## src/rtl/add_rs_pkg.sv

```systemverilog
// Shared encodings for the add/sub reservation station.
package add_rs_pkg;

  // ALU operation encodings carried with each entry.
  localparam logic ALU_ADD = 1'b0;
  localparam logic ALU_SUB = 1'b1;

  // Tag value meaning "operand value already valid".
  localparam int unsigned TAG_NONE = 0;

  // Default geometry of the station.
  localparam int unsigned RS_ENTRIES_DEF  = 3;
  localparam int unsigned RS_TAG_W_DEF    = 3;
  localparam int unsigned RS_DATA_W_DEF   = 32;
  localparam int unsigned RS_BASE_TAG_DEF = 1;

  // Per-entry lifecycle, named apart from the ALU's own state encodings.
  typedef enum logic [1:0] {
    RS_FREE  = 2'd0,
    RS_WAIT  = 2'd1,
    RS_READY = 2'd2,
    RS_EXEC  = 2'd3
  } rs_state_e;

endpackage

```

## src/rtl/add_rs_if.sv

```systemverilog
// Issue, CDB and ALU-dispatch signals of the add/sub reservation station.
interface add_rs_if #(
  parameter int unsigned TAG_W  = 3,
  parameter int unsigned DATA_W = 32
) ();

  // Issue side
  logic              issueEN;
  logic              issueOp;
  logic [TAG_W-1:0]  issueQj;
  logic [DATA_W-1:0] issueVj;
  logic [TAG_W-1:0]  issueQk;
  logic [DATA_W-1:0] issueVk;
  logic              issueReady;
  logic [TAG_W-1:0]  issueTag;

  // Common data bus
  logic              cdbValid;
  logic [TAG_W-1:0]  cdbTag;
  logic [DATA_W-1:0] cdbData;

  // ALU dispatch side
  logic              aluAvailable;
  logic              aluEN;
  logic              aluOp;
  logic [DATA_W-1:0] aluData1;
  logic [DATA_W-1:0] aluData2;
  logic [TAG_W-1:0]  aluTag;

  // Environment driving the station: issue logic, CDB and ALU.
  modport master (
    output issueEN, issueOp, issueQj, issueVj, issueQk, issueVk,
    input  issueReady, issueTag,
    output cdbValid, cdbTag, cdbData,
    output aluAvailable,
    input  aluEN, aluOp, aluData1, aluData2, aluTag
  );

  // The reservation station itself.
  modport slave (
    input  issueEN, issueOp, issueQj, issueVj, issueQk, issueVk,
    output issueReady, issueTag,
    input  cdbValid, cdbTag, cdbData,
    input  aluAvailable,
    output aluEN, aluOp, aluData1, aluData2, aluTag
  );

endinterface

```

## src/rtl/add_rs_rs_entry.sv

```systemverilog
// One reservation-station entry: holds op/Q/V, snoops the CDB, tracks lifecycle.
module rs_entry
  import add_rs_pkg::*;
#(
  parameter int unsigned TAG_W  = 3,
  parameter int unsigned DATA_W = 32,
  parameter int unsigned MY_TAG = 1
) (
  input  logic              clk,
  input  logic              RST,
  input  logic              alloc,
  input  logic              dispatch,
  input  logic              issue_op,
  input  logic [TAG_W-1:0]  issue_qj,
  input  logic [DATA_W-1:0] issue_vj,
  input  logic [TAG_W-1:0]  issue_qk,
  input  logic [DATA_W-1:0] issue_vk,
  input  logic              cdb_valid,
  input  logic [TAG_W-1:0]  cdb_tag,
  input  logic [DATA_W-1:0] cdb_data,
  output logic              ready,
  output logic              free,
  output logic              op,
  output logic [DATA_W-1:0] vj,
  output logic [DATA_W-1:0] vk
);

  localparam logic [TAG_W-1:0] OWN_TAG = TAG_W'(MY_TAG);
  localparam logic [TAG_W-1:0] NO_TAG  = TAG_W'(TAG_NONE);

  rs_state_e         state_q, state_d;
  logic              op_q, op_d;
  logic [TAG_W-1:0]  qj_q, qj_d, qk_q, qk_d;
  logic [DATA_W-1:0] vj_q, vj_d, vk_q, vk_d;

  logic fwd_j, fwd_k, hit_j, hit_k, own_hit;

  // CDB compares: forwarding into a new issue, wakeup of stored tags, own completion.
  assign fwd_j   = cdb_valid && (issue_qj != NO_TAG) && (cdb_tag == issue_qj);
  assign fwd_k   = cdb_valid && (issue_qk != NO_TAG) && (cdb_tag == issue_qk);
  assign hit_j   = cdb_valid && (qj_q != NO_TAG) && (cdb_tag == qj_q);
  assign hit_k   = cdb_valid && (qk_q != NO_TAG) && (cdb_tag == qk_q);
  assign own_hit = cdb_valid && (cdb_tag == OWN_TAG);

  // Next-state and field-update logic.
  always_comb begin
    state_d = state_q;
    op_d    = op_q;
    qj_d    = qj_q;
    vj_d    = vj_q;
    qk_d    = qk_q;
    vk_d    = vk_q;
    case (state_q)
      RS_FREE: begin
        if (alloc) begin
          op_d    = issue_op;
          qj_d    = fwd_j ? NO_TAG : issue_qj;
          vj_d    = fwd_j ? cdb_data : issue_vj;
          qk_d    = fwd_k ? NO_TAG : issue_qk;
          vk_d    = fwd_k ? cdb_data : issue_vk;
          state_d = ((qj_d == NO_TAG) && (qk_d == NO_TAG)) ? RS_READY : RS_WAIT;
        end
      end
      RS_WAIT: begin
        if (hit_j) begin
          qj_d = NO_TAG;
          vj_d = cdb_data;
        end
        if (hit_k) begin
          qk_d = NO_TAG;
          vk_d = cdb_data;
        end
        if ((qj_d == NO_TAG) && (qk_d == NO_TAG)) begin
          state_d = RS_READY;
        end
      end
      RS_READY: begin
        if (dispatch) begin
          state_d = RS_EXEC;
        end
      end
      RS_EXEC: begin
        // Stays busy until its own result is broadcast.
        if (own_hit) begin
          state_d = RS_FREE;
        end
      end
    endcase
  end

  // State and field registers with synchronous reset.
  always_ff @(posedge clk) begin
    if (RST) begin
      state_q <= RS_FREE;
      op_q    <= ALU_ADD;
      qj_q    <= NO_TAG;
      vj_q    <= '0;
      qk_q    <= NO_TAG;
      vk_q    <= '0;
    end else begin
      state_q <= state_d;
      op_q    <= op_d;
      qj_q    <= qj_d;
      vj_q    <= vj_d;
      qk_q    <= qk_d;
      vk_q    <= vk_d;
    end
  end

  assign ready = (state_q == RS_READY);
  assign free  = (state_q == RS_FREE);
  assign op    = op_q;
  assign vj    = vj_q;
  assign vk    = vk_q;

endmodule

```

## src/rtl/add_rs.sv

```systemverilog
// Add/sub reservation station: allocate on issue, wake on CDB, dispatch to ALU.
module add_rs
  import add_rs_pkg::*;
#(
  parameter int unsigned ENTRIES  = RS_ENTRIES_DEF,
  parameter int unsigned TAG_W    = RS_TAG_W_DEF,
  parameter int unsigned DATA_W   = RS_DATA_W_DEF,
  parameter int unsigned BASE_TAG = RS_BASE_TAG_DEF
) (
  input logic    clk,
  input logic    RST,
  add_rs_if.slave bus
);

  logic [ENTRIES-1:0] free_v;
  logic [ENTRIES-1:0] ready_v;
  logic [ENTRIES-1:0] alloc_v;
  logic [ENTRIES-1:0] disp_v;
  logic [ENTRIES-1:0] op_v;
  logic [DATA_W-1:0]  vj_v [ENTRIES];
  logic [DATA_W-1:0]  vk_v [ENTRIES];

  logic [ENTRIES-1:0] alloc_oh, disp_oh;
  logic               alloc_hit, disp_hit;
  logic [TAG_W-1:0]   alloc_tag;
  logic               alu_en_c, alu_op_c;
  logic [DATA_W-1:0]  alu_d1_c, alu_d2_c;
  logic [TAG_W-1:0]   alu_tag_c;

  // Lowest-index free entry; depends on registered state only.
  always_comb begin
    alloc_oh  = '0;
    alloc_hit = 1'b0;
    alloc_tag = TAG_W'(TAG_NONE);
    for (int i = int'(ENTRIES) - 1; i >= 0; i--) begin
      if (free_v[i]) begin
        alloc_oh    = '0;
        alloc_oh[i] = 1'b1;
        alloc_hit   = 1'b1;
        alloc_tag   = TAG_W'(BASE_TAG + 32'(i));
      end
    end
  end

  // Lowest-index ready entry.
  always_comb begin
    disp_oh  = '0;
    disp_hit = 1'b0;
    for (int i = int'(ENTRIES) - 1; i >= 0; i--) begin
      if (ready_v[i]) begin
        disp_oh    = '0;
        disp_oh[i] = 1'b1;
        disp_hit   = 1'b1;
      end
    end
  end

  assign alloc_v  = (bus.issueEN && alloc_hit) ? alloc_oh : '0;
  assign alu_en_c = bus.aluAvailable && disp_hit;
  assign disp_v   = alu_en_c ? disp_oh : '0;

  // Dispatch mux; all fields zero when nothing is dispatched.
  always_comb begin
    alu_op_c  = ALU_ADD;
    alu_d1_c  = '0;
    alu_d2_c  = '0;
    alu_tag_c = TAG_W'(TAG_NONE);
    for (int i = 0; i < int'(ENTRIES); i++) begin
      if (disp_v[i]) begin
        alu_op_c  = op_v[i];
        alu_d1_c  = vj_v[i];
        alu_d2_c  = vk_v[i];
        alu_tag_c = TAG_W'(BASE_TAG + 32'(i));
      end
    end
  end

  // One entry per tag, BASE_TAG upward.
  for (genvar g = 0; g < int'(ENTRIES); g++) begin : g_entry
    rs_entry #(
      .TAG_W  (TAG_W),
      .DATA_W (DATA_W),
      .MY_TAG (BASE_TAG + g)
    ) u_entry (
      .clk       (clk),
      .RST       (RST),
      .alloc     (alloc_v[g]),
      .dispatch  (disp_v[g]),
      .issue_op  (bus.issueOp),
      .issue_qj  (bus.issueQj),
      .issue_vj  (bus.issueVj),
      .issue_qk  (bus.issueQk),
      .issue_vk  (bus.issueVk),
      .cdb_valid (bus.cdbValid),
      .cdb_tag   (bus.cdbTag),
      .cdb_data  (bus.cdbData),
      .ready     (ready_v[g]),
      .free      (free_v[g]),
      .op        (op_v[g]),
      .vj        (vj_v[g]),
      .vk        (vk_v[g])
    );
  end

  assign bus.issueReady = alloc_hit;
  assign bus.issueTag   = alloc_tag;
  assign bus.aluEN      = alu_en_c;
  assign bus.aluOp      = alu_op_c;
  assign bus.aluData1   = alu_d1_c;
  assign bus.aluData2   = alu_d2_c;
  assign bus.aluTag     = alu_tag_c;

endmodule

```

## src/flat_wrapper.sv

```systemverilog
// flat-port wrapper written by rule: the top's interface ports become plain ports
module add_rs_flat import add_rs_pkg::*;
#(
  parameter int unsigned ENTRIES  = RS_ENTRIES_DEF,
  parameter int unsigned TAG_W    = RS_TAG_W_DEF,
  parameter int unsigned DATA_W   = RS_DATA_W_DEF,
  parameter int unsigned BASE_TAG = RS_BASE_TAG_DEF
)
  (clk, RST, bus_issueEN, bus_issueOp, bus_issueQj, bus_issueVj, bus_issueQk, bus_issueVk, bus_issueReady, bus_issueTag, bus_cdbValid, bus_cdbTag, bus_cdbData, bus_aluAvailable, bus_aluEN, bus_aluOp, bus_aluData1, bus_aluData2, bus_aluTag);
  add_rs_if #(.TAG_W(TAG_W), .DATA_W(DATA_W)) bus_i ();
  input logic clk;
  input logic RST;
  input wire logic [$bits(bus_i.issueEN)-1:0] bus_issueEN;
  input wire logic [$bits(bus_i.issueOp)-1:0] bus_issueOp;
  input wire logic [$bits(bus_i.issueQj)-1:0] bus_issueQj;
  input wire logic [$bits(bus_i.issueVj)-1:0] bus_issueVj;
  input wire logic [$bits(bus_i.issueQk)-1:0] bus_issueQk;
  input wire logic [$bits(bus_i.issueVk)-1:0] bus_issueVk;
  output wire logic [$bits(bus_i.issueReady)-1:0] bus_issueReady;
  output wire logic [$bits(bus_i.issueTag)-1:0] bus_issueTag;
  input wire logic [$bits(bus_i.cdbValid)-1:0] bus_cdbValid;
  input wire logic [$bits(bus_i.cdbTag)-1:0] bus_cdbTag;
  input wire logic [$bits(bus_i.cdbData)-1:0] bus_cdbData;
  input wire logic [$bits(bus_i.aluAvailable)-1:0] bus_aluAvailable;
  output wire logic [$bits(bus_i.aluEN)-1:0] bus_aluEN;
  output wire logic [$bits(bus_i.aluOp)-1:0] bus_aluOp;
  output wire logic [$bits(bus_i.aluData1)-1:0] bus_aluData1;
  output wire logic [$bits(bus_i.aluData2)-1:0] bus_aluData2;
  output wire logic [$bits(bus_i.aluTag)-1:0] bus_aluTag;
  assign bus_i.issueEN = bus_issueEN;
  assign bus_i.issueOp = bus_issueOp;
  assign bus_i.issueQj = bus_issueQj;
  assign bus_i.issueVj = bus_issueVj;
  assign bus_i.issueQk = bus_issueQk;
  assign bus_i.issueVk = bus_issueVk;
  assign bus_issueReady = bus_i.issueReady;
  assign bus_issueTag = bus_i.issueTag;
  assign bus_i.cdbValid = bus_cdbValid;
  assign bus_i.cdbTag = bus_cdbTag;
  assign bus_i.cdbData = bus_cdbData;
  assign bus_i.aluAvailable = bus_aluAvailable;
  assign bus_aluEN = bus_i.aluEN;
  assign bus_aluOp = bus_i.aluOp;
  assign bus_aluData1 = bus_i.aluData1;
  assign bus_aluData2 = bus_i.aluData2;
  assign bus_aluTag = bus_i.aluTag;
  add_rs #(.ENTRIES(ENTRIES), .TAG_W(TAG_W), .DATA_W(DATA_W), .BASE_TAG(BASE_TAG)) u_core (.clk(clk), .RST(RST), .bus(bus_i));
endmodule
```

## config.mk

```make
export PLATFORM = ihp-sg13g2
export DESIGN_NAME = add_rs_flat
export DESIGN_NICKNAME = d
export VERILOG_FILES = /design/src/rtl/add_rs_pkg.sv /design/src/rtl/add_rs_if.sv /design/src/rtl/add_rs_rs_entry.sv /design/src/rtl/add_rs.sv /design/src/flat_wrapper.sv
export SDC_FILE = /design/constraint.sdc
export NUM_CORES = 1
export LEC_CHECK = 0
export BUFFER_PORTS_ARGS = -buffer_cell sg13g2_buf_1
export CORE_MARGIN = 25
export CORE_UTILIZATION = 25
export CTS_CLUSTER_DIAMETER = 60
export DETAILED_ROUTE_END_ITERATION = 16
export PLACE_DENSITY_LB_ADDON = 0.08
export SYNTH_ARGS = -nofsm -noshare
export SYNTH_HDL_FRONTEND = slang
export SYNTH_HIERARCHICAL = 1
export SYNTH_SLANG_ARGS = --single-unit
```

## constraint.sdc

```tcl
create_clock -name clk -period 1.65 [get_ports clk]
set_input_delay 0.165 -clock clk [delete_from_list [all_inputs] [get_ports clk]]
set_output_delay 0.165 -clock clk [all_outputs]
set_load 0.005 [all_outputs]
```

## ihp-sg13g2_excerpts/config.mk

```make
# Some lines of ihp-sg13g2/config.mk
# A value set with ?= is a default, which the design's own settings replace.
export DONT_USE_CELLS += \
sg13g2_lgcp_1 \
sg13g2_sighold \
sg13g2_slgcp_1 \
sg13g2_dfrbp_2
export IO_PLACER_V ?= Metal2
export IO_PLACER_H ?= Metal3
export MIN_ROUTING_LAYER    ?= Metal2
export MAX_ROUTING_LAYER    ?= Metal5
```

## ihp-sg13g2_excerpts/tech.lef

```lef
# Some lines of ihp-sg13g2/lef/sg13g2_tech.lef
LAYER Metal2
  TYPE ROUTING ;
  DIRECTION VERTICAL ;
  PITCH 0.48 ;
  WIDTH 0.20 ;
END Metal2
LAYER Metal3
  TYPE ROUTING ;
  DIRECTION HORIZONTAL ;
  PITCH 0.42 ;
  WIDTH 0.20 ;
END Metal3
LAYER Metal4
  TYPE ROUTING ;
  DIRECTION VERTICAL ;
  PITCH 0.48 ;
  WIDTH 0.20 ;
END Metal4
LAYER Metal5
  TYPE ROUTING ;
  DIRECTION HORIZONTAL ;
  PITCH 0.42 ;
  WIDTH 0.20 ;
END Metal5
# Some lines of ihp-sg13g2/lef/sg13g2_stdcell.lef
SITE CoreSite
  CLASS CORE ;
  SIZE 0.48 BY 3.78 ;
END CoreSite
```

## ihp-sg13g2_excerpts/setRC.tcl

```tcl
# Some lines of ihp-sg13g2/setRC.tcl
# kohm/um and pF/um, for estimates until the routed wires are extracted.
set_layer_rc -layer Metal2 -resistance 2.53519E-03 -capacitance 1.69121E-04
set_layer_rc -layer Metal3 -resistance 1.54329E-03 -capacitance 1.82832E-04
set_layer_rc -layer Metal4 -resistance 6.31424E-04 -capacitance 1.66454E-04
set_layer_rc -layer Metal5 -resistance 6.84051E-04 -capacitance 8.57431E-05
set_wire_rc -signal -resistance 2.07259E-03 -capacitance 1.73072E-04
set_wire_rc -clock -resistance 2.48603E-03 -capacitance 1.44812E-04
```

## ihp-sg13g2_excerpts/cells.lib

```liberty
/* An excerpt, not the whole library; the values are those that the flow read. Cells: for some kinds
   of gate, the type with the most instances after synthesis of run 1. It also covers part of the
   worst setup path after synthesis of run 1. Some of that path's arcs have their delay table, with
   only the index points near the path's slews and loads. Of an arc's conditions, only those that
   set its delay on the path are kept. The other tables are samples, cut to their first index
   points. Everything else is left out. */
/* ihp-sg13g2/lib/sg13g2_stdcell_typ_1p20V_25C.lib */
library (sg13g2_stdcell_typ_1p20V_25C) {
  delay_model : table_lookup;
  capacitive_load_unit (1,pf);
  leakage_power_unit : "1pW";
  time_unit : "1ns";
  voltage_unit : "1V";
  nom_temperature : 25;
  nom_voltage : 1.2;
  operating_conditions (sg13g2_stdcell_typ_1p20V_25C) {
    process : 1;
    temperature : 25;
    voltage : 1.2;
  }
  lu_table_template (TIMING_DELAY_7x7ds1) {
    variable_1 : input_net_transition;
    variable_2 : total_output_net_capacitance;
  }
  power_lut_template (passive_POWER_7x1ds1) {
    variable_1 : input_transition_time;
  }
  cell (sg13g2_a21o_1) {
    area : 12.7008;
    pin (X) {
      direction : "output";
      function : "((A1*A2)+B1)";
      timing () {
        related_pin : "A2";
        timing_sense : positive_unate;
        timing_type : combinational;
        when : "!B1";
        cell_fall (TIMING_DELAY_7x7ds1) {
          index_1 ("0.0186, 0.0966");
          index_2 ("0.001, 0.0234, 0.039");
          values ( \
            "0.100553, 0.165033, 0.201213", \
            "0.131804, 0.196942, 0.23306" \
          );
        }
      }
    }
    pin (A1) {
      direction : "input";
      capacitance : 0.00271758;
    }
    pin (A2) {
      direction : "input";
      capacitance : 0.00280734;
    }
    pin (B1) {
      direction : "input";
      capacitance : 0.00263163;
    }
  }
  cell (sg13g2_a22oi_1) {
    area : 10.8486;
    pin (Y) {
      direction : "output";
      function : "!((A1*A2)+(B1*B2))";
      timing () {
        related_pin : "A1";
        timing_sense : negative_unate;
        timing_type : combinational;
        when : "(A2 * B1)";
        cell_fall (TIMING_DELAY_7x7ds1) {
          index_1 ("0.0966, 0.174");
          index_2 ("0.001, 0.0234, 0.039");
          values ( \
            "0.0760862, 0.181709, 0.246306", \
            "0.0964667, 0.219119, 0.286968" \
          );
        }
      }
    }
    pin (A1) {
      direction : "input";
      capacitance : 0.00310361;
    }
    pin (A2) {
      direction : "input";
      capacitance : 0.00309569;
    }
    pin (B1) {
      direction : "input";
      capacitance : 0.00303787;
    }
    pin (B2) {
      direction : "input";
      capacitance : 0.00301539;
    }
  }
  cell (sg13g2_buf_8) {
    area : 23.5872;
    pin (X) {
      direction : "output";
      function : "A";
      timing () {
        related_pin : "A";
        timing_sense : positive_unate;
        timing_type : combinational;
        cell_rise (TIMING_DELAY_7x7ds1) {
          index_1 ("0.0186, 0.0966");
          index_2 ("0.001, 0.1872, 0.312");
          values ( \
            "0.0558704, 0.128711, 0.172578", \
            "0.0936785, 0.167695, 0.211413" \
          );
        }
      }
    }
    pin (A) {
      direction : "input";
      capacitance : 0.00856578;
    }
  }
  cell (sg13g2_dfrbpq_1) {
    area : 48.9888;
    cell_leakage_power : 510.516;
    pin (Q) {
      direction : "output";
      function : "IQ";
      timing () {
        related_pin : "CLK";
        timing_sense : non_unate;
        timing_type : rising_edge;
        cell_rise (TIMING_DELAY_7x7ds1) {
          index_1 ("0.0186, 0.0966");
          index_2 ("0.001, 0.0234");
          values ( \
            "0.156312, 0.221556", \
            "0.193883, 0.259702" \
          );
        }
      }
    }
    pin (CLK) {
      direction : "input";
      capacitance : 0.00276968;
      internal_power () {
        rise_power (passive_POWER_7x1ds1) {
          index_1 ("0.0186, 0.0966");
          values ( \
            "0.0110468, 0.0106605" \
          );
        }
      }
    }
    pin (D) {
      direction : "input";
      capacitance : 0.00141962;
    }
    pin (RESET_B) {
      direction : "input";
      capacitance : 0.00508666;
    }
    ff (IQ,IQN) {
      clear : "RESET_B'";
      clocked_on : "CLK";
      next_state : "D";
    }
  }
  cell (sg13g2_nand2_1) {
    area : 7.2576;
    pin (Y) {
      direction : "output";
      function : "!(A*B)";
      timing () {
        related_pin : "A";
        timing_sense : negative_unate;
        timing_type : combinational;
        cell_fall (TIMING_DELAY_7x7ds1) {
          index_1 ("0.0186, 0.0966, 0.174");
          index_2 ("0.001, 0.0234");
          values ( \
            "0.0301493, 0.124142", \
            "0.0529312, 0.165599", \
            "0.0657727, 0.201198" \
          );
        }
      }
    }
    pin (A) {
      direction : "input";
      capacitance : 0.00288593;
    }
    pin (B) {
      direction : "input";
      capacitance : 0.00297812;
    }
  }
  cell (sg13g2_nor2_1) {
    area : 7.2576;
    cell_leakage_power : 82.9235;
    pin (Y) {
      direction : "output";
      function : "!(A+B)";
    }
    pin (A) {
      direction : "input";
      capacitance : 0.00304068;
    }
    pin (B) {
      direction : "input";
      capacitance : 0.00291906;
    }
  }
  cell (sg13g2_nor2b_1) {
    area : 9.072;
    pin (Y) {
      direction : "output";
      function : "!(A+!B_N)";
      timing () {
        related_pin : "B_N";
        timing_sense : positive_unate;
        timing_type : combinational;
        cell_rise (TIMING_DELAY_7x7ds1) {
          index_1 ("0.0186, 0.0966");
          index_2 ("0.001, 0.0234");
          values ( \
            "0.0718906, 0.203199", \
            "0.105429, 0.236985" \
          );
        }
      }
    }
    pin (A) {
      direction : "input";
      capacitance : 0.00292348;
    }
    pin (B_N) {
      direction : "input";
      capacitance : 0.00226593;
    }
  }
  cell (sg13g2_o21ai_1) {
    area : 9.072;
    cell_leakage_power : 126.64;
    pin (Y) {
      direction : "output";
      function : "!((A1+A2)*B1)";
      timing () {
        related_pin : "B1";
        timing_sense : negative_unate;
        timing_type : combinational;
        when : "(!A1 * A2)";
        cell_fall (TIMING_DELAY_7x7ds1) {
          index_1 ("0.0186, 0.0966, 0.174, 0.3294");
          index_2 ("0.001, 0.0234, 0.039");
          values ( \
            "0.0305325, 0.125421, 0.189685", \
            "0.0513187, 0.164905, 0.230136", \
            "0.0623565, 0.198658, 0.268314", \
            "0.0764785, 0.250706, 0.332275" \
          );
        }
      }
    }
    pin (A1) {
      direction : "input";
      capacitance : 0.00337155;
    }
    pin (A2) {
      direction : "input";
      capacitance : 0.0033406;
    }
    pin (B1) {
      direction : "input";
      capacitance : 0.00320963;
    }
  }
}
```

== Use of the excerpt's cells after synthesis of run 1 ==
{| class="wikitable"
|+ Cells by type
! cell type !! number !! total area (um^2)
|-
| nor2_1 || 232 || 1683.8
|-
| dfrbpq_1 || 219 || 10728.5
|-
| o21ai_1 || 125 || 1134.0
|-
| a21o_1 || 70 || 889.1
|-
| buf_8 || 57 || 1344.5
|-
| nor2b_1 || 50 || 453.6
|-
| nand2_1 || 22 || 159.7
|-
| a22oi_1 || 17 || 184.4
|-
| types not in the excerpt (34) || 939 || 11835.3
|-
| all cells || 1731 || 28412.9
|}

== Slew, load and delay along the worst setup path after synthesis of run 1 ==
OpenSTA, ideal clock, no wires.

* Path kind: flip-flop to flip-flop
* Launch clock arrival: 0.0000 ns

{| class="wikitable"
|+ Arcs
! cell type !! timing arc !! edges !! input transition (ns) !! load (pF) !! arc delay (ns) !! arrival at the output (ns)
|-
| dfrbpq_1 || CLK to Q || rise to rise || 0.0000 || 0.0139 || 0.1848 || 0.1848
|-
| buf_8 || A to X || rise to rise || 0.0667 || 0.0317 || 0.0913 || 0.2762
|-
| nor2b_1 || B_N to Y || rise to rise || 0.0313 || 0.0122 || 0.1427 || 0.4188
|-
| nand2_1 || A to Y || rise to fall || 0.1194 || 0.0054 || 0.0802 || 0.4990
|-
| nor3_2 || C to Y || fall to rise || 0.0602 || 0.0107 || 0.1034 || 0.6025
|-
| buf_1 || A to X || rise to rise || 0.1081 || 0.0282 || 0.1660 || 0.7684
|-
| a22oi_1 || A1 to Y || rise to fall || 0.1236 || 0.0030 || 0.0931 || 0.8615
|-
| a221oi_1 || A1 to Y || fall to rise || 0.0621 || 0.0059 || 0.1665 || 1.0280
|-
| o21ai_1 || B1 to Y || rise to fall || 0.1424 || 0.0084 || 0.0995 || 1.1276
|-
| a21o_1 || A2 to X || fall to fall || 0.0798 || 0.0056 || 0.1386 || 1.2661
|-
| nor4_2 || C to Y || fall to rise || 0.0356 || 0.0014 || 0.0991 || 1.3652
|}

* Arrival: 1.3652 ns
* Data required time: 1.5143 ns
* Path slack: 0.1490 ns

==> reports/qor.txt, run 1 <==
CELLS AND AREA
-------------------------------------------------------------------------------------------
Layout overhead on the synthesized area                                               29.4%
Proportion of layout cells with a drive suffix above 1                                25.3%
Diode insertion count for antenna repair                                                  0
Post-layout net count                                                                 2,481
Final standard cell utilization of the core                                           32.8%
Non-Filler Instances                                                                  2,411

WORST SETUP PATH
-------------------------------------------------------------------------------------------
Start of the worst register-to-register path                                   u_core/g_entry[0].u_entry/state_q[1]
Endpoint of the worst setup timing path                                        bus_aluData1[28]
Critical path peak fanout                                                                 7
Critical path data required time                                                    1.48 ns
FF-to-FF setup slack                                                                0.10 ns
Type of destination of the critical path                                       primary output
Cell depth of the worst flop-to-flop path                                                12
Arrival time at the worst endpoint                                                  1.45 ns
Crit path launch type                                                              register
Reg-to-reg critical path endpoint                                              u_core/g_entry[2].u_entry/state_q[1]
Startpoint of the worst setup timing path                                      u_core/g_entry[0].u_entry/state_q[1]
Kind of critical path                                                          register to primary output

PLACED DESIGN
-------------------------------------------------------------------------------------------
Routability congestion estimate from global placement                                 0.520
Pre-CTS setup slack                                                              -0.0861 ns
Buffers added on ports                                                                  181
Post-DP HPWL                                                                      67,800 um
Total instance count after detailed placement                                         2,277

DRT
-------------------------------------------------------------------------------------------
Final antenna-violating net count                                                         0
Average wire per standard cell                                                      35.0 um
Vias per cell                                                                          5.66
Top Layer Used                                                                       Metal5
Vias                                                                                 13,645
Metal2 Wirelength                                                                 44,600 um
Total length of routed Metal4 wires                                                 1100 um
Number of design-rule violations left by the first detailed-router iteration            561
DRC Markers                                                                               0
Total wirelength of the detailed-routed design                                    84,300 um
First-pass iteration count of the detailed router                                         5
Routed length on Metal3                                                           38,600 um

CTS
-------------------------------------------------------------------------------------------
Clock tree root driver cell                                                          buf_16
Maximum count of clock buffers along a single path                                        3
Clock latency at the later pin of the worst-skew pair                               0.29 ns
Clk pin slew, worst setup/hold paths                                                0.02 ns
Clock tree from TritonCTS                                                              done
Number of hold-repair buffers added at the cts stage                                      0
Number of clock buffers inserted by TritonCTS                                            59
Total clock sinks                                                                       219
H-tree depth                                                                              3

GRT
-------------------------------------------------------------------------------------------
Global-route wire length before repair                                           120,000 um
Number of global-route vias before repair                                            14,718
Initial antenna violation count                                                           0
Total congestion overflow                                                                 0
Total GRT Usage                                                                       7.25%
Pin count of the biggest net entering global routing                                      9

FLOORPLANNING
-------------------------------------------------------------------------------------------
Placement Rows                                                                           88
Floorplan die height                                                                 387 um
Area enclosed by the die boundary                                              150,000 sq um
Starting density of the core                                                          25.4%
IO Count                                                                                184
Tap cell count                                                                            0
Width of the die                                                                     387 um
CORE AREA                                                                      112,000 sq um

YOSYS
-------------------------------------------------------------------------------------------
Yosys top cell area share                                                             37.8%
Synth Register Bits                                                                     219
Most instantiated cells after synthesis                                        nor2_1, dfrbpq_1, nor3_2
Sequential element share of the synthesized area                                      37.8%
Post-synthesis cell type count                                                           42
Synth Instances                                                                       1,731
Largest cells by area after synthesis                                          dfrbpq_1, nor3_2, mux2_1
Most common cell in the netlist                                                      nor2_1
Most instantiated flip-flop cell in the synthesis netlist                          dfrbpq_1
Count of warnings emitted by yosys                                                        7
Cell Area, Synth                                                               28,400 sq um
Mean area per synthesized cell                                                   16.4 sq um
Biggest area consumer among synthesized cells                                      dfrbpq_1

TIMING
-------------------------------------------------------------------------------------------
Final slew viol count                                                                     0
Final setup violation count                                                               0
Worst-Margin Slew                                                                  0.365 ns
Number of failing hold endpoints at the final stage                                       0
Final setup margin                                                                0.0381 ns
Crit path time final                                                                1.61 ns
Worst slew slack as a fraction of its limit                                           85.4%
Post-route clock skew                                                            0.00949 ns
Pins over their fanout limit                                                              0
Final worst path period share                                                         97.7%
Fmax                                                                                620 MHz
RSZ-0062 raised after global routing                                                    yes

JOB
-------------------------------------------------------------------------------------------
# Max-Cap Violations                                                                      0

PWR
-------------------------------------------------------------------------------------------
Leakage power                                                                       4930 nW
Highest ir drop seen on vdd                                                         15.3 mV
Power per cell area                                                             684 nW/um^2

MIN PATH
-------------------------------------------------------------------------------------------
Min-delay src                                                                   bus_issueOp
Worst hold-check path type                                                     primary input to register

STATUS
-------------------------------------------------------------------------------------------
Run status                                                                        completed

[registers in the layout, indices dropped and copies added (netlist names)]
| name | count |
|---|---|
| u_core/g_entry.u_entry/qj_q | 9 |
| u_core/g_entry.u_entry/op | 3 |
| u_core/g_entry.u_entry/state_q | 6 |
| u_core/g_entry.u_entry/vk | 96 |
| u_core/g_entry.u_entry/vj | 96 |
| u_core/g_entry.u_entry/qk_q | 9 |
[how the worst min path moves through the flow]
| stage | end | cells past startpoint |
|---|---|---|
| floorplan | u_core/g_entry[2].u_entry/qj_q[0] | 2 |
| global placement | u_core/g_entry[2].u_entry/vk[12] | 2 |
| detailed placement | u_core/g_entry[1].u_entry/op | 2 |
| CTS | u_core/g_entry[1].u_entry/op | 3 |
| global route | u_core/g_entry[2].u_entry/op | 3 |
| finish | u_core/g_entry[2].u_entry/op | 3 |
[through the flow]
step	TNS, ns	area (sq um)	hold WS [ns]	power (mW)
after global placement	-1.11	32400	0.296	15.9
after detailed placement	-1.66	32400	0.293	15.9
after floorplan	0	30000	0.261	14.3
after CTS	-0.949	36400	0.0355	25.2
after global routing	-6.27	36800	0.0563	26.3
final	0	36800	0.0945	25.2
[kinds of logic (layout without fill, tap and decap cells)]
group | count (synthesis) | count (layout) | synth area share (%)
and+or+nand+nor | 807 | 807 | 28.8
AOI/OAI and AO/OA | 312 | 312 | 12.4
buffers and inverters | 237 | 700 | 11.4
DFF | 219 | 219 | 37.8
muxes | 128 | 128 | 8.33
xor gates and xnor gates | 24 | 24 | 1.23
other | 4 | 221 | 0.102
[layout make-up]
class / instances / area (sq um)
clock buffer: 81 / 3410
inverter: 78 / 432
multi-input combinational: 1271 / 14500
fill: 7442 / 75200
tie: 221 / 1600
sequential: 219 / 10700
timing repair buffer: 520 / 5950
clock inverter: 21 / 167
[layer usage]
| layer | vias up | GRT usage [%] |
|---|---|---|
| Metal4 | 2 | 0.129 |
| Metal3 | 142 | 12.2 |
| Metal1 | 7265 | - |
| Metal5 | - | 0 |
| Metal2 | 6236 | 17.1 |
[report_power, final]
part / internal (mW) / switching [mW]
clock network: 6.66 / 2.54
logic: 3.09 / 3.51
registers: 8.93 / 0.425
total: 18.7 / 6.47
[worst max-delay path, cell delays in order (launching register included)]
cell and delay, ns:
dfrbpq_2 0.18, nor2b_2 0.12, nand3b_1 0.18, buf_8 0.15, buf_2 0.11, buf_1 0.09, o21ai_1 0.14, a21o_1 0.11
buf_1 0.08
[layout by cell type, fill, tap and decap left out, types with 8 or more instances in the layout]
cell type / netlist / final
nor3_1: 76 / 76
nor2_2: 69 / 72
buf_8: 57 / 84
a22oi_1: 17 / 17
xnor2_1: 17 / 17
nand3_1: 74 / 74
nor2b_2: 30 / 33
tiehi: 3 / 219
or2_1: 14 / 14
mux2_2: 24 / 24
buf_4: 19 / 32
nor2_1: 232 / 229
a221oi_1: 71 / 71
nand4_1: 9 / 9
a21oi_1: 23 / 23
dfrbpq_1: 219 / 213
inv_4: 0 / 8
o21ai_1: 125 / 125
and2_1: 18 / 18
nor3_2: 130 / 130
inv_2: 1 / 9
nand2b_1: 55 / 55
nor2b_1: 50 / 47
buf_1: 49 / 291
a21o_1: 70 / 67
nand2_1: 22 / 21
inv_1: 77 / 82
buf_16: 14 / 84
buf_2: 18 / 110
mux2_1: 104 / 104
[repair_timing]
item / 4_1_cts / 5_1_grt
setup endpoints to repair: 64 / 133
resized for setup: 62 / 44
pin swaps: 9 / 17
setup buffers: 21 / 27
No activity file was read; power rests on OpenSTA's default activity.
==> run 2: changes to the inputs <==
--- a/config.mk
+++ b/config.mk
@@ -6,6 +6,7 @@
 export NUM_CORES = 1
 export LEC_CHECK = 0
 export BUFFER_PORTS_ARGS = -buffer_cell sg13g2_buf_1
+export CORE_ASPECT_RATIO = 0.8
 export CORE_MARGIN = 25
 export CORE_UTILIZATION = 25
 export CTS_CLUSTER_DIAMETER = 60
==> reports/qor.txt, run 2 (synthesis gave the netlist of run 1 again) <==
WORST SETUP PATH
-------------------------------------------------------------------------------------------
Cell family contributing the most delay on the critical path                   simple AND/OR/NAND/NOR gates
Startpoint of the worst setup timing path                                      u_core/g_entry[1].u_entry/state_q[1]
Critical Path Max Stage Delay                                                       0.25 ns   +0.07 ns
Arrival time at the worst endpoint                                                  1.79 ns   +0.34 ns
Start of the worst register-to-register path                                   u_core/g_entry[1].u_entry/state_q[1]
Master of the slowest instance on the critical path                                  nor2_1
Type of destination of the critical path                                           register
Critical path peak fanout                                                                 5   -2
Crit path launch type                                                              register
Buffers plus inverters on the worst setup path                                            2   -2
Critical path data required time                                                    1.79 ns   +0.31 ns
CP Cell Sequence                                                               nor2_1, nand2b_1, nor2b_1, buf_2, or2_1, a22oi_1, a221oi_1, buf_1, and3_1, a21o_1, nor4_2
Kind of critical path                                                          register to register

CTS
-------------------------------------------------------------------------------------------
Number of hold-repair buffers added at the cts stage                                      0   unchanged
H-tree depth                                                                              3   unchanged
Number of clock buffers inserted by TritonCTS                                            53   -10%
Maximum count of clock buffers along a single path                                        3   unchanged
Clock latency at the later pin of the worst-skew pair                               0.29 ns   about the same
Total clock sinks                                                                       219   unchanged
Clock tree from TritonCTS                                                              done
Clk pin slew, worst setup/hold paths                                                0.02 ns   about the same
Clock tree root driver cell                                                          buf_16

DRT
-------------------------------------------------------------------------------------------
Number of design-rule violations left by the first detailed-router iteration            499   -11%
Vias                                                                                 13,662   +0.12%
DRC Markers                                                                               0   unchanged
Total wirelength of the detailed-routed design                                    85,600 um   +1.6%
Average wire per standard cell                                                      36.0 um   +3.0%
First-pass iteration count of the detailed router                                         4   -1
Final antenna-violating net count                                                         0   unchanged
Metal2 Wirelength                                                                 41,000 um   -8.2%
Total length of routed Metal4 wires                                                  717 um   -35%
Routed length on Metal3                                                           43,900 um   +14%
Vias per cell                                                                          5.75   +1.6%

GRT
-------------------------------------------------------------------------------------------
Global routing Metal2 resource utilization                                            15.6%   -1.5 points
Number of global-route vias before repair                                            14,859   +0.96%
Total GRT Usage                                                                       7.35%   +0.095 points
Top Usage Layer GRT                                                                  Metal2
Initial antenna violation count                                                           0   unchanged
Routing usage on Metal3                                                               13.9%   +1.7 points
Metal4 usage                                                                             0%   -0.13 points
Total congestion overflow                                                                 0   unchanged
Global-route wire length before repair                                           123,000 um   +2.2%
Pin count of the biggest net entering global routing                                      9   unchanged

TIMING
-------------------------------------------------------------------------------------------
Post-route clock skew                                                             0.0122 ns   +0.00268 ns
Fmax                                                                                604 MHz   -2.7%
Final slew viol count                                                                     0   unchanged
Final setup margin                                                              -0.00613 ns   -0.0442 ns
RSZ-0062 raised after global routing                                                    yes
Final setup violation count                                                               1   +1
Final worst path period share                                                          100%   +2.7 points
Crit path time final                                                                1.66 ns   +0.0442 ns
Number of failing hold endpoints at the final stage                                       0   unchanged
Worst slew slack as a fraction of its limit                                           87.0%   +1.6 points
Pins over their fanout limit                                                              0   unchanged
Worst-Margin Slew                                                                  0.326 ns   -0.0393 ns
Final sum of negative setup slack                                               -0.00613 ns   -0.00613 ns

PLACED DESIGN
-------------------------------------------------------------------------------------------
Routability congestion estimate from global placement                                 0.506   -2.7%
Post-DP HPWL                                                                      68,300 um   +0.79%
Buffers added on ports                                                                  181   unchanged
Total instance count after detailed placement                                         2,273   -0.18%
Pre-CTS setup slack                                                              -0.0976 ns   -0.0115 ns

FLOORPLANNING
-------------------------------------------------------------------------------------------
Floorplan die height                                                                 352 um   -9.2%
IO Count                                                                                184   unchanged
Width of the die                                                                     427 um   +10%
Starting density of the core                                                          25.3%   -0.10 points
Area enclosed by the die boundary                                              150,000 sq um   +0.14%
CORE AREA                                                                      112,000 sq um   +0.40%
Tap cell count                                                                            0   unchanged
Placement Rows                                                                           79   -10%

CELLS AND AREA
-------------------------------------------------------------------------------------------
Non-Filler Instances                                                                  2,376   -1.5%
Commonest cells after routing, fill and taps aside                             buf_1, nor2_1, tiehi, dfrbpq_1, nor3_2
Proportion of layout cells with a drive suffix above 1                                24.1%   -1.2 points
Layout overhead on the synthesized area                                               25.9%
Leading cell type in the layout, fill and taps excluded                               buf_1
Post-layout net count                                                                 2,453   -1.1%
Diode insertion count for antenna repair                                                  0   unchanged
Fillers                                                                               7,515   +0.98%

STATUS
-------------------------------------------------------------------------------------------
Run status                                                                     complete, but fails checks
Violations in the final reports                                                negative setup slack

PWR
-------------------------------------------------------------------------------------------
Highest ir drop seen on vdd                                                         14.5 mV   -5.1%
Power per cell area                                                             672 nW/um^2   -1.8%
Power after layout                                                                  24.0 mW   -4.4%
Leakage power                                                                       5000 nW   +1.3%

MIN PATH
-------------------------------------------------------------------------------------------
Min-delay src                                                                   bus_issueOp
Worst hold-check path type                                                     primary input to register

JOB
-------------------------------------------------------------------------------------------
# Max-Cap Violations                                                                      0   unchanged

[run 2: changes by cell type in the layout (fill, tap and decap cells not counted), moves of 3 or more]
| cell | before | now |
|---|---|---|
| inv_4 | 8 | 5 |
| a21o_2 | 3 | 6 |
| dfrbpq_2 | 6 | 1 |
| buf_1 | 291 | 288 |
| a21o_1 | 67 | 64 |
| dfrbpq_1 | 213 | 218 |
| buf_4 | 32 | 42 |
| buf_16 | 84 | 67 |
| inv_1 | 82 | 86 |
| buf_2 | 110 | 94 |
| inv_2 | 9 | 5 |
| buf_8 | 84 | 78 |
[run 2: final timing paths]
path,end,slack (ns),cells past startpoint
worst max-delay path,u_core/g_entry[2].u_entry/state_q[1],-0.006,11
worst min register to register,u_core/g_entry[0].u_entry/op,0.30,2
worst min-delay path,u_core/g_entry[0].u_entry/op,0.10,3
worst max register to register,u_core/g_entry[2].u_entry/state_q[1],-0.006,11
[run 2: metrics by stage]
stage / util (%) / hold WS (ns) / area (sq um)
2_1_floorplan: - / 0.261 / 30000
3_3_place_gp: 28.4 / 0.295 / 31900
3_5_place_dp: 28.4 / 0.297 / 31900
4_1_cts: 31.5 / 0.0329 / 35400
5_1_grt: 31.8 / 0.0447 / 35800
6_report: 31.8 / 0.102 / 35800
[run 2: area by class of cell]
type | count | area, sq um | share of cell area (%)
repair buffers | 498 | 5450 | 15.2
inverters | 78 | 432 | 1.21
flip-flops and latches | 219 | 10700 | 30.0
clock inverters | 18 | 127 | 0.355
tie cells | 221 | 1600 | 4.48
multi-input cells | 1271 | 14500 | 40.4
clock buffers | 71 | 2980 | 8.33
[run 2: what timing repair did]
action	4_1_cts	5_1_grt
setup buffers	6	12
resized for setup	65	56
endpoints found under the setup margin	68	126
pin swaps	8	14
[run 2: layer usage]
layer	up-vias	share of wire, %
Metal5	-	0
Metal4	0	0.84
Metal3	120	51
Metal2	6344	48
Metal1	7198	-
[run 2: power by group]
part / switching [mW] / internal (mW) / total, mW
logic: 3.54 / 2.98 / 6.52
registers: 0.416 / 8.92 / 9.34
clock network: 2.38 / 5.81 / 8.19
total: 6.33 / 17.7 / 24.0
[run 2: worst min-delay path, cell delays in order]
cell	delay (ns)
buf_1	0.08
nand2_1	0.05
a21oi_1	0.05
